`config.mk`:
```
export PLATFORM = ihp-sg13g2
export DESIGN_NAME = evt_counter_array
export DESIGN_NICKNAME = d
export VERILOG_FILES = /design/src/rtl/evt_pkg.sv /design/src/rtl/evt_chan.sv /design/src/rtl/evt_counter_array.sv
export SDC_FILE = /design/constraint.sdc
export NUM_CORES = 1
export LEC_CHECK = 0
export BUFFER_PORTS_ARGS = -buffer_cell sg13g2_buf_2
export CORE_UTILIZATION = 40
export DETAILED_ROUTE_END_ITERATION = 6
export PLACE_DENSITY = 0.72
export SYNTH_ARGS = -nofsm -noshare
export SYNTH_HDL_FRONTEND = slang
export SYNTH_SLANG_ARGS = --single-unit
export TNS_END_PERCENT = 50
```
`constraint.sdc`:
```
create_clock -name i_clk -period 2 [get_ports i_clk]
set_input_delay 0.4 -clock i_clk [delete_from_list [all_inputs] [get_ports i_clk]]
set_output_delay 0.4 -clock i_clk [all_outputs]
set_load 0.1 [all_outputs]
```
`src/rtl/evt_pkg.sv`:
```
// ----------------------------------------------------------------------------
// evt_pkg
// Shared constants and types for the event counter array.
//   N_CH_DEF     default number of event channels
//   CNT_W_DEF    default per-channel counter width
//   count_mode_e behaviour of a counter when a hit arrives at its maximum
// ----------------------------------------------------------------------------
package evt_pkg;

    localparam int N_CH_DEF  = 3;
    localparam int CNT_W_DEF = 8;

    typedef enum logic {
        COUNT_WRAP = 1'b0,  // roll over to zero
        COUNT_SAT  = 1'b1   // stick at all-ones
    } count_mode_e;

endpackage : evt_pkg

```
`src/rtl/evt_chan.sv`:
```
// ----------------------------------------------------------------------------
// evt_chan
// One event channel: previous-sample register, hit detection, counter and
// sticky overflow flag.
//   clk_i   clock, rising edge
//   rst_i   asynchronous active-high reset
//   en_i    count enable (hits are ignored while low)
//   clr_i   synchronous clear of counter and overflow; beats a same-cycle hit
//   evt_i   event input, synchronous to clk_i
//   cnt_o   registered count
//   ovf_o   sticky overflow flag
// ----------------------------------------------------------------------------
module evt_chan
    import evt_pkg::*;
#(
    parameter int          CNT_W = CNT_W_DEF,
    parameter count_mode_e MODE  = COUNT_WRAP,
    parameter bit          EDGE  = 1'b1
) (
    input  logic             clk_i,
    input  logic             rst_i,
    input  logic             en_i,
    input  logic             clr_i,
    input  logic             evt_i,
    output logic [CNT_W-1:0] cnt_o,
    output logic             ovf_o
);

    localparam logic [CNT_W-1:0] CNT_MAX = {CNT_W{1'b1}};
    localparam logic [CNT_W-1:0] CNT_ONE = {{(CNT_W-1){1'b0}}, 1'b1};

    logic             evt_q;
    logic [CNT_W-1:0] cnt_q, cnt_d;
    logic             ovf_q, ovf_d;
    logic             hit;

    // evt_q follows the input every cycle, independent of enable and clear,
    // so re-enabling never produces a stale edge.
    assign hit = EDGE ? (evt_i & ~evt_q) : evt_i;

    always_comb begin
        cnt_d = cnt_q;
        ovf_d = ovf_q;
        if (clr_i) begin
            cnt_d = '0;
            ovf_d = 1'b0;
        end else if (en_i && hit) begin
            if (cnt_q == CNT_MAX) begin
                ovf_d = 1'b1;
                cnt_d = (MODE == COUNT_SAT) ? CNT_MAX : '0;
            end else begin
                cnt_d = cnt_q + CNT_ONE;
            end
        end
    end

    always_ff @(posedge clk_i or posedge rst_i) begin
        if (rst_i) begin
            evt_q <= 1'b0;
            cnt_q <= '0;
            ovf_q <= 1'b0;
        end else begin
            evt_q <= evt_i;
            cnt_q <= cnt_d;
            ovf_q <= ovf_d;
        end
    end

    assign cnt_o = cnt_q;
    assign ovf_o = ovf_q;

endmodule : evt_chan

```
`src/rtl/evt_counter_array.sv`:
```
// ----------------------------------------------------------------------------
// evt_counter_array
// N_CH independent event counters with a common enable/clear and an
// all-channel snapshot register.
//   i_clk       clock, rising edge
//   i_rst       asynchronous active-high reset
//   i_en        global count enable
//   i_clr       synchronous clear of all counters and overflow flags
//   i_evt       per-channel event inputs
//   i_snap      snapshot request
//   o_cnt       live count per channel (index = channel)
//   o_ovf       sticky overflow flag per channel
//   o_snap_cnt  counts captured by the last snapshot
//   o_snap_vld  one-cycle pulse marking a new snapshot
// ----------------------------------------------------------------------------
module evt_counter_array
    import evt_pkg::*;
#(
    parameter int N_CH     = N_CH_DEF,
    parameter int CNT_W    = CNT_W_DEF,
    parameter int SATURATE = 0,
    parameter int EDGE     = 1
) (
    input  logic                       i_clk,
    input  logic                       i_rst,
    input  logic                       i_en,
    input  logic                       i_clr,
    input  logic [N_CH-1:0]            i_evt,
    input  logic                       i_snap,
    output logic [N_CH-1:0][CNT_W-1:0] o_cnt,
    output logic [N_CH-1:0]            o_ovf,
    output logic [N_CH-1:0][CNT_W-1:0] o_snap_cnt,
    output logic                       o_snap_vld
);

    localparam count_mode_e MODE     = (SATURATE != 0) ? COUNT_SAT : COUNT_WRAP;
    localparam bit          EDGE_BIT = (EDGE != 0);

    logic [N_CH-1:0][CNT_W-1:0] cnt;
    logic [N_CH-1:0]            ovf;

    logic [N_CH-1:0][CNT_W-1:0] snap_cnt_q, snap_cnt_d;
    logic                       snap_vld_q, snap_vld_d;

    for (genvar g = 0; g < N_CH; g++) begin : g_chan
        evt_chan #(
            .CNT_W (CNT_W),
            .MODE  (MODE),
            .EDGE  (EDGE_BIT)
        ) u_chan (
            .clk_i (i_clk),
            .rst_i (i_rst),
            .en_i  (i_en),
            .clr_i (i_clr),
            .evt_i (i_evt[g]),
            .cnt_o (cnt[g]),
            .ovf_o (ovf[g])
        );
    end

    // The snapshot samples the registered counts, i.e. the values before
    // this edge's update; a same-cycle clear therefore still captures the
    // pre-clear counts.
    always_comb begin
        snap_cnt_d = snap_cnt_q;
        snap_vld_d = i_snap;
        if (i_snap) begin
            snap_cnt_d = cnt;
        end
    end

    always_ff @(posedge i_clk or posedge i_rst) begin
        if (i_rst) begin
            snap_cnt_q <= '0;
            snap_vld_q <= 1'b0;
        end else begin
            snap_cnt_q <= snap_cnt_d;
            snap_vld_q <= snap_vld_d;
        end
    end

    assign o_cnt      = cnt;
    assign o_ovf      = ovf;
    assign o_snap_cnt = snap_cnt_q;
    assign o_snap_vld = snap_vld_q;

endmodule : evt_counter_array

```
## After elaboration in Yosys (flattened, before gate mapping)

Cells that the tools add are included.

| storage, ports and cells | value |
|---|---|
| register bits after elaboration | 55 |
| latch bits | 0 |
| RAM bits | 0 |
| ROM bits | 0 |
| bits of input ports | 8 |
| output and inout bits | 52 |
| word-level logic and storage cells | 55 |
| memories kept | 0 |

| cells by class | value |
|---|---|
| add/subtract/negate cells | 3 |
| multiply operators | 0 |
| divide/modulo/power cells | 0 |
| order comparisons | 0 |
| equality and inequality tests | 3 |
| shifts and indexed selects | 0 |
| multiplexer cells | 18 |
| bitwise gates (word level) | 6 |
| reduce and logical (&&, ||, !) cells | 12 |

Operators with widths:

| operator | number |
|---|---|
| two-way mux 8 bit | 9 |
| adder 8 x 1 -> 8 bit (second input constant) | 3 |
| equality test 8 bit (second input constant) | 3 |
| nonzero test 2 bit | 6 |
| two-way mux 1 bit | 9 |
| AND reduction 2 bit | 3 |
| bitwise AND 1 bit | 3 |
| logical AND 1 bit | 3 |
| NOT 1 bit | 3 |

## Longest topological paths before layout

Gate-level depths: netlist (run 1).

| depth | value |
|---|---|
| depth after elaboration | 5 |
| mapped depth | 5 |
| mapped depth without buffers | 4 |

## Cells and area by module

From an unflattened synthesis (run 1), not the netlist that was laid out.

| unflattened totals | value |
|---|---|
| cells, all modules | 206 |
| area, all modules | 4612.2 sq um |

By module, submodules not included:

| module | instances | cells an instance | area each (sq um) | seq. area each (sq um) |
|---|---|---|---|---|
| evt_chan | 3 | 51 | 934.4 | 489.9 |
| evt_counter_array | 1 | 53 | 1809.0 | 1224.7 |

## Least setup slack after synthesis (run 1)

OpenSTA, ideal clock, no wires.

| timing | value |
|---|---|
| kind | reg-to-reg |
| from | register g_chan[0].u_chan.cnt_q[2] |
| to | register g_chan[0].u_chan.cnt_q[7] |
| library setup time | 0.124 ns |
| arrival time | 1.117 ns |
| data required time | 1.876 ns |
| slack | 0.759 ns |
| stages on the path, launching flop included | 5 |
| path buffers | 0 |
| period minus slack after synthesis | 1.241 ns |
| cells stage by stage | dfrbpq_1 -> nand4_1 -> nor4_1 -> xnor2_1 -> nor2_1 |

| on the way | value |
|---|---|
| cells in the longest elaborated chain, start to end | 4 |
| elaborated cells between the ends (all ways) | 5 |
| those cells by class | add/sub: 1; eq/ne: 1; mux: 3 |

Ends and longest elaborated chain:

| item | line | source |
|---|---|---|
| from (decl) | evt_chan.sv:33 | `logic [CNT_W-1:0] cnt_q, cnt_d;` |
| from (signal assigned) | evt_chan.sv:64 | `cnt_q <= cnt_d;` |
| adder 8 x 1 -> 8 bit or equality test 8 bit (tied branches) | evt_chan.sv:52, evt_chan.sv:48 |  |
| two-way mux 8 bit * | evt_chan.sv:48 | `if (cnt_q == CNT_MAX) begin` |
| two-way mux 8 bit * | evt_chan.sv:47 | `end else if (en_i && hit) begin` |
| two-way mux 8 bit * | evt_chan.sv:44 | `if (clr_i) begin` |

Mark *: on every way between the ends. The rest lies on a longest branch, timed or not. The select of a mux whose other input is x is not followed.
A chain may end at the register's enable or synchronous reset.

## Worst setup path in the final report (run 1)

| timing | value |
|---|---|
| from | input i_en |
| to | register g_chan[0].u_chan.cnt_q[3] |

| on the way | value |
|---|---|
| cells in the longest elaborated chain, start to end | 2 |

Ends and longest elaborated chain:

| item | line | source |
|---|---|---|
| from (decl) | evt_counter_array.sv:26 | `input logic i_en,` |
| logical AND 1 bit | evt_chan.sv:47 |  |
| nonzero test 2 bit (no line) | - |  |

Every way passes these cells.

==> results of run 1 <==
-- cells by family after synthesis --
kind of cell | after synthesis | share of synthesized area (%)
and+or+nand+nor | 60 | 13.0
muxes | 24 | 10.3
xor gates and xnor gates | 24 | 8.21
AOI/OAI and AO/OA | 3 | 0.642
DFF | 55 | 63.5
buffers and inverters | 28 | 4.36
-- metal layers --
metal / up-vias / part of all wire (%)
Metal4: 0 / 1.7
Metal2: 696 / 51
Metal1: 827 / -
Metal3: 19 / 48
Metal5: - / 0
-- sequential cells by signal, summed over array words and instances, names as in the netlist --
signal               cells
g_chan.u_chan.evt_q      3
g_chan.u_chan.ovf_o      3
o_snap_vld               1
g_chan.u_chan.cnt_o     24
o_snap_cnt              24
-- per-stage QoR --
stage | total power [W] | util [%] | cell area [um^2] | hold WS [ns]
6_report | 0.00201 | 48.7 | 4920 | 0.257
5_1_grt | 0.00207 | 48.7 | 4920 | 0.223
4_1_cts | 0.00202 | 48.7 | 4920 | 0.247
3_5_place_dp | 0.00163 | 47.4 | 4780 | 0.284
3_3_place_gp | 0.00163 | 47.4 | 4780 | 0.280
2_1_floorplan | 0.00160 | - | 4240 | 0.265
-- final cells by class --
| type | instances | area [um^2] |
|---|---|---|
| inverter | 16 | 87.1 |
| clock inverter | 1 | 5.44 |
| fill | 572 | 5180 |
| sequential | 55 | 2690 |
| clock buffer | 9 | 131 |
| multi-input combinational | 111 | 1360 |
| timing repair buffer | 73 | 639 |
-- report_power, final --
part	internal (W)	total [W]	switching (W)
logic	0.0000299	0.000110	0.0000796
registers	0.00149	0.00150	0.00000455
clock network	0.000168	0.000399	0.000231
-- layout by cell type, fill, tap and decap left out --
cell and instances:
a21oi_1 3, inv_1 17, dfrbpq_1 55, nand3b_1 3
nand4_1 6, nor2_1 27, nor3_2 3, mux2_1 23
buf_2 60, buf_1 13, mux2_2 1, nand2_1 6
xnor2_1 24, nor4_1 12, nor3_1 3, buf_4 9
-- worst max path at each step --
stage               slack [ns]                                    end                             startpoint
floorplan                 0.43  g_chan[0].u_chan.cnt_o[0]$_DFFE_PP0P_                                  i_rst
finish                    0.83  g_chan[0].u_chan.cnt_o[3]$_DFFE_PP0P_                                   i_en
detailed placement        0.62  g_chan[0].u_chan.cnt_o[3]$_DFFE_PP0P_                                   i_en
global placement          0.67  g_chan[0].u_chan.cnt_o[7]$_DFFE_PP0P_                                   i_en
global route              0.78                              o_cnt[13]  g_chan[1].u_chan.cnt_o[5]$_DFFE_PP0P_
CTS                       0.82                              o_cnt[13]  g_chan[1].u_chan.cnt_o[5]$_DFFE_PP0P_
==> flow_summary.ini, run 1 <==
[synth]
synthMostInstantiatedCell = dfrbpq_1
synth_cell_types = 15
syn-instance-count = 194
synth.cell_area_mm2 = 0.00424
avgSynthCellArea_um2 = 21.9
synth_seq_cells = 55
netlist.area_leader.share_pct = 63.5
ys.flop_type = dfrbpq_1
yosys-top-cells-count = dfrbpq_1 (55), nor2_1 (27), xnor2_1 (24), mux2_1 (23), inv_1 (16)
yosys_warnings = 1
postSynthNetCount = 202
ys_seq_area_share_pct = 63.5
synth_top_area_cell = dfrbpq_1
ys_top_cells_by_area = dfrbpq_1 (64%), mux2_1 (9.8%), xnor2_1 (8.2%)

[power_and_ir_drop]
ir_worst_vdd_mv = 3.19
cellPowerDensity_mw_per_mm2 = 408
p_leak_nw = 348

[clocking]
clk_pin_slew_ns = 0.05
cts_buffers = 9
ctsRootBufferMaster = buf_4
cts_tree = built
cts.htree.levels = 3
cts_hold_buf = 0
clock-sinks = 55
cts_max_path_buffers = 2
cts_resized = 0
worstSkewPairLatency_ns = 0.23
postCtsSetupBuffers = 0

[grt]
metal2_usage_pct = 13.7
grt_use_metal3_pct = 8.94
antenna_found_initial = 0
busiest_layer = Metal2
grt_use_metal4_pct = 0.146
grt_max_degree = 9
grtUsageTotal_pct = 5.54
grt_pass1_vias = 1705
grt_first_pass_wirelength_um = 11600
grt_overflow = 0

[run_status]
outcome = finished clean

[floorplan]
die_area_mm2 = 0.0190
num_io_pins = 60
rows = 26
dieWidth_um = 138
initial_core_util_pct = 42.0
num_tap_cells = 0
fp.dieH_um = 138
coreArea_mm2 = 0.0101

[run]
cap_violations = 0

[detailed_routing]
dr_wl_metal3_um = 3480
drtPass1Iterations = 4
drc = 0
drtAntennaViolNets = 0
routed_wl_um = 7330
metal2_length_um = 3720
dr.first_iter.drc_count = 90
route.vias.total = 1542
avgRoutedWirePerCell_um = 27.7
dr_wl_metal4_um = 121
viasPerCell = 5.82

[critical_path]
r2r_setup_slack_ns = 0.89
critPathMaxStageDelay_ns = 0.33
cp.arrival_ns = 1.29
r2r_cells = 4
cp.required_ns = 2.12
cp-start-kind = input port
path_buf_inv = 1
path_max_fanout = 8
rr_startpoint = g_chan[0].u_chan.evt_q$_DFF_PP0_
crit_path_top_delay_cell = nand3b_1
crit_chain = buf_2 -> nand3b_1 -> nor4_1 -> xnor2_1 -> nor2_1
cp_top_family = simple AND/OR/NAND/NOR gates
rr_endpoint = g_chan[0].u_chan.cnt_o[3]$_DFFE_PP0P_
cp-end-kind = register
cp_num_cells = 5
crit_type = in2reg

[final_layout]
fin_cells = 265
final_nets = 274
syn2layout_area_growth_pct = 16.0
num_antenna_cells = 0
drive_above_1_share_pct = 27.5

[min_path]
min_from = i_evt[2]
hold_end = g_chan[2].u_chan.evt_q$_DFF_PP0_
hold_path.class = in2reg
hold_path_depth = 1

[sta]
tightest_slew_ns = 0.377
relSlewSlack_pct = 85.0
fin_crit_sh_pct = 58.5
finalWorstSetupSlack_ns = 0.830
setup_violations = 0
skew_ns = 0.00443
finalHoldViolations = 0
grt_setup_unrepaired = false
finalCriticalPeriod_ns = 1.17
setup_tns_ns = 0
drv_slew = 0
fmax_mhz = 854
drv_fanout = 0

[place]
dpl.hpwl_um = 5500
pre_cts_ws_ns = 0.621
gp_congestion = 0.511
dp_cells = 255
port_buffers = 59
(Power assumes the default switching activity.)
==> inputs of run 2 (changes only) <==
clock period = 1.2 ns   (was 2 ns; I/O delays follow)
==> flow_summary.ini, run 2 (synthesized netlist as in run 1, its figures left out) <==
[sta]
finalCriticalPeriod_ns = 0.995
setup_tns_ns = 0
drv_fanout = 0
fin_crit_sh_pct = 82.9
skew_ns = 0.00453
grt_setup_unrepaired = false
holdWs_ns = 0.0921
drv_slew = 0
setup_violations = 0
relSlewSlack_pct = 90.9
fmax_mhz = 1010
finalHoldViolations = 0
tightest_slew_ns = 0.228

[grt]
grtUsageTotal_pct = 5.48
grt_max_degree = 9
grt_overflow = 0
grt_first_pass_wirelength_um = 11600
grt_pass1_vias = 1729
antenna_found_initial = 0

[detailed_routing]
viasPerCell = 5.71
route.vias.total = 1564
drtAntennaViolNets = 0
dr.first_iter.drc_count = 120
avgRoutedWirePerCell_um = 26.6
routed_wl_um = 7290
drc = 0
drtPass1Iterations = 4

[final_layout]
final_cell_area_mm2 = 0.00503
num_antenna_cells = 0
fill_cells = 584
drive_above_1_share_pct = 29.2
syn2layout_area_growth_pct = 18.5
final_common_cell = buf_2
final_cell_mix = buf_2 (64), dfrbpq_1 (55), nor2_1 (27), xnor2_1 (24), mux2_1 (23)
seqCellArea_mm2 = 0.00269
multi_input_area_mm2 = 0.00136
final_nets = 283

[critical_path]
crit_path_top_delay_cell = dfrbpq_1
r2r_setup_slack_ns = 0.21
cp-end-kind = output port
path_max_fanout = 6
cp.required_ns = 0.96
crit_type = reg2out
cp_top_family = flip-flops
critPathMaxStageDelay_ns = 0.26
path_buf_inv = 1
crit_chain = buf_2
cp.arrival_ns = 0.75
cp-start-kind = register

[power_and_ir_drop]
p_int_w = 0.00283
cellPowerDensity_mw_per_mm2 = 666
pwr-share-comb_pct = 5.8
ir_worst_vdd_mv = 17.0
clock_power_share_pct = 19.5
swShare_pct = 15.4
switching_power_w = 0.000514
power_w = 0.00335
pwr-share-seq_pct = 74.7
p_leak_nw = 341

[clocking]
cts_resized = 0
cts_max_path_buffers = 2
cts.htree.levels = 3
cts_tree = built
cts_buffers = 9
clk_pin_slew_ns = 0.05
worstSkewPairLatency_ns = 0.24
postCtsSetupBuffers = 0
cts_hold_buf = 0
clock-sinks = 55
ctsRootBufferMaster = buf_4

[floorplan]
coreArea_mm2 = 0.0101
die_area_mm2 = 0.0190
dieWidth_um = 138
rows = 26
initial_core_util_pct = 42.0
num_io_pins = 60
fp.dieH_um = 138
num_tap_cells = 0

[place]
port_buffers = 59
post_dp_cell_area_mm2 = 0.00489
gp_congestion = 0.503
dpl.hpwl_um = 5680

[run]
cap_violations = 0

[run_status]
outcome = finished clean

[min_path]
hold_path.class = in2reg
-- run 2: cell types whose count changed in the layout (fill, tap and decap cells not counted), sizes merged --
cell  delta
buf      +9
-- run 2: power groups by stage --
stage / clock, W / sequential (W) / combinational [W]
after floorplan: 0 / 0.00260 / 0.0000761
after global placement: 0 / 0.00253 / 0.000196
after detailed placement: 0 / 0.00253 / 0.000197
after CTS: 0.000672 / 0.00250 / 0.000198
after global routing: 0.000736 / 0.00250 / 0.000209
final: 0.000651 / 0.00250 / 0.000195
-- run 2: path summary, 6_finish.rpt --
check | startpoint | end | cells after the start
min in group asynchronous | i_rst | g_chan[2].u_chan.evt_q$_DFF_PP0_ | 2
min reg2reg | g_chan[2].u_chan.ovf_o$_DFFE_PP0P_ | g_chan[2].u_chan.ovf_o$_DFFE_PP0P_ | 2
max in group asynchronous | i_rst | o_snap_vld$_DFF_PP0_ | 4
max | g_chan[2].u_chan.cnt_o[2]$_DFFE_PP0P_ | o_cnt[18] | 1
max reg2reg | g_chan[0].u_chan.cnt_o[2]$_DFFE_PP0P_ | g_chan[0].u_chan.cnt_o[7]$_DFFE_PP0P_ | 4
min | i_evt[0] | g_chan[0].u_chan.evt_q$_DFF_PP0_ | 1
-- run 2: metal layers --
layer	vias to the layer above	track usage [%]	routed length, um
Metal4	0	0	21
Metal5	-	0	0
Metal2	705	13.5	3820
Metal1	849	-	-
Metal3	10	8.92	3440
-- run 2: final cells by class --
cell class,count,share of cell area (%)
multi-input cells,111,27.1
clock buffers,9,2.60
clock inverters,1,0.108
flip-flops and latches,55,53.6
repair buffers,82,14.8
inverters,16,1.77
-- run 2: per-stage QoR --
stage                     setup slack, ns  std cells  utilization [%]
after floorplan                   -0.0410        194                -
after global placement              0.133        264             48.4
final                               0.205        274             49.8
after CTS                           0.189        274             49.8
after detailed placement            0.124        264             48.4
after global routing               0.0572        274             49.8
==> inputs of run 3 (changes only) <==
ABC_AREA = 1   (was default)
clock period = 1 ns   (was 1.2 ns; I/O delays follow)
==> flow_summary.ini, run 3 <==
[run]
cap_violations = 0

[synth]
ys_top_cells_by_area = dfrbpq_1 (64%), nor2_1 (5.7%), mux2_1 (5.2%)
ys.flop_type = dfrbpq_1
synth_cell_types = 20
synthMostInstantiatedCell = dfrbpq_1
yosys_warnings = 1
netlist.area_leader.share_pct = 64.4
synth.cell_area_mm2 = 0.00419
postSynthNetCount = 230
syn-instance-count = 222
synth_seq_cells = 55
synth_top_area_cell = dfrbpq_1
yosys-top-cells-count = dfrbpq_1 (55), nor2_1 (33), a21oi_1 (22), inv_1 (20), nand2_1 (20)
ys_seq_area_share_pct = 64.4
avgSynthCellArea_um2 = 18.9

[critical_path]
cp-start-kind = register
cp.required_ns = 0.80
r2r_setup_slack_ns = 0.10
cp.arrival_ns = 0.73
path_max_fanout = 5
crit_type = reg2out
rr_startpoint = g_chan[0].u_chan.cnt_o[1]$_DFFE_PP0P_
cp-end-kind = output port
crit_start = g_chan[2].u_chan.cnt_o[3]$_DFFE_PP0P_

[grt]
grt_pass1_vias = 1824
grt_first_pass_wirelength_um = 11900
antenna_found_initial = 0
grt_max_degree = 9
grt_overflow = 0
grtUsageTotal_pct = 5.70

[sta]
finalCriticalPeriod_ns = 0.934
tightest_slew_ns = 0.224
grt_setup_unrepaired = false
finalHoldViolations = 0
holdWs_ns = 0.0628
drv_fanout = 0
relSlewSlack_pct = 91.1
setup_tns_ns = 0
drv_slew = 0
fmax_mhz = 1070
fin_crit_sh_pct = 93.4
skew_ns = 0.00375
setup_violations = 0
finalWorstSetupSlack_ns = 0.0657

[clocking]
cts_tree = built
cts_resized = 0
clk_pin_slew_ns = 0.05
postCtsSetupBuffers = 0
cts_buffers = 9
cts.htree.levels = 3
cts_max_path_buffers = 2
worstSkewPairLatency_ns = 0.23
cts_hold_buf = 0
ctsRootBufferMaster = buf_4
clock-sinks = 55

[final_layout]
final_cell_mix = buf_2 (59), dfrbpq_1 (55), nor2_1 (32), a21oi_1 (22), buf_1 (22)
final_nets = 320
final_common_cell = buf_2
drive_above_1_share_pct = 29.3
post-route-util_pct = 51.0
fin_cells = 311
fill_cells = 582
num_antenna_cells = 0
syn2layout_area_growth_pct = 21.8

[detailed_routing]
drtPass1Iterations = 4
drtAntennaViolNets = 0
routed_wl_um = 7500
route.vias.total = 1711
avgRoutedWirePerCell_um = 24.1
dr.first_iter.drc_count = 49
viasPerCell = 5.50
drc = 0

[floorplan]
num_tap_cells = 0
rows = 26
coreArea_mm2 = 0.0100
num_io_pins = 60
initial_core_util_pct = 41.9
dieWidth_um = 137
fp.dieH_um = 137
die_area_mm2 = 0.0188

[min_path]
min_from = i_evt[2]
hold_path.class = in2reg

[power_and_ir_drop]
cellPowerDensity_mw_per_mm2 = 815
p_leak_nw = 333
ir_worst_vdd_mv = 5.07

[run_status]
outcome = finished clean

[place]
dpl.hpwl_um = 6050
dp_cells = 301
pre_cts_ws_ns = 0.0560
gp_congestion = 0.498
port_buffers = 59
-- run 3: cell types whose count changed in the layout (fill, tap and decap cells not counted), sizes merged, moves of 8 or more --
cell / change
a21oi: +19
nor2: +11
nor3: +11
mux2: -12
nand2: +15
xnor2: -24
nand3: +8
nor4: -12
-- run 3: worst paths after layout --
path	endpoint	depth (start not counted)
max	o_cnt[19]	2
min	g_chan[2].u_chan.evt_q$_DFF_PP0_	1
max reg2reg	g_chan[0].u_chan.cnt_o[7]$_DFFE_PP0P_	6
min reg2reg	g_chan[2].u_chan.ovf_o$_DFFE_PP0P_	2
max in group asynchronous	g_chan[2].u_chan.cnt_o[7]$_DFFE_PP0P_	4
min in group asynchronous	g_chan[0].u_chan.cnt_o[1]$_DFFE_PP0P_	2
-- run 3: critical path, stage by stage, from the launching register on --
cell and delay [ns]:
dfrbpq_1 0.19, buf_1 0.12, buf_4 0.20
-- run 3: per-layer routing --
metal,vias up,GRT usage [%],wire length (um)
Metal4,0,0,48
Metal5,-,0,0
Metal1,948,-,-
Metal3,10,8.89,3390
Metal2,753,14.6,4060
-- run 3: final cells by class --
class	instances	area, um^2	share of cell area, %
Clock buffer	9	131	2.56
Clock inverter	1	5.44	0.107
Sequential cell	55	2690	52.9
Multi-Input combinational cell	134	1290	25.2
Inverter	23	132	2.60
Timing Repair Buffer	89	847	16.6
-- run 3: where the power goes --
| group | internal (W) | switching, W |
|---|---|---|
| Sequential | 0.00301 | 0.0000172 |
| Clock | 0.000335 | 0.000433 |
| Combinational | 0.0000906 | 0.000266 |
-- run 3: kinds of logic after synthesis --
kind of cell	Yosys count	share of synthesized area (%)
DFF	55	64.4
buffers and inverters	33	4.98
AOI/OAI and AO/OA	25	5.42
muxes	12	5.20
and+or+nand+nor	97	20.0
-- run 3: stage by stage --
stage,area [um^2],power [W]
floorplan,4190,0.00332
global placement,4940,0.00342
detailed placement,4940,0.00343
CTS,5070,0.00419
global route,5100,0.00428
finish,5100,0.00415
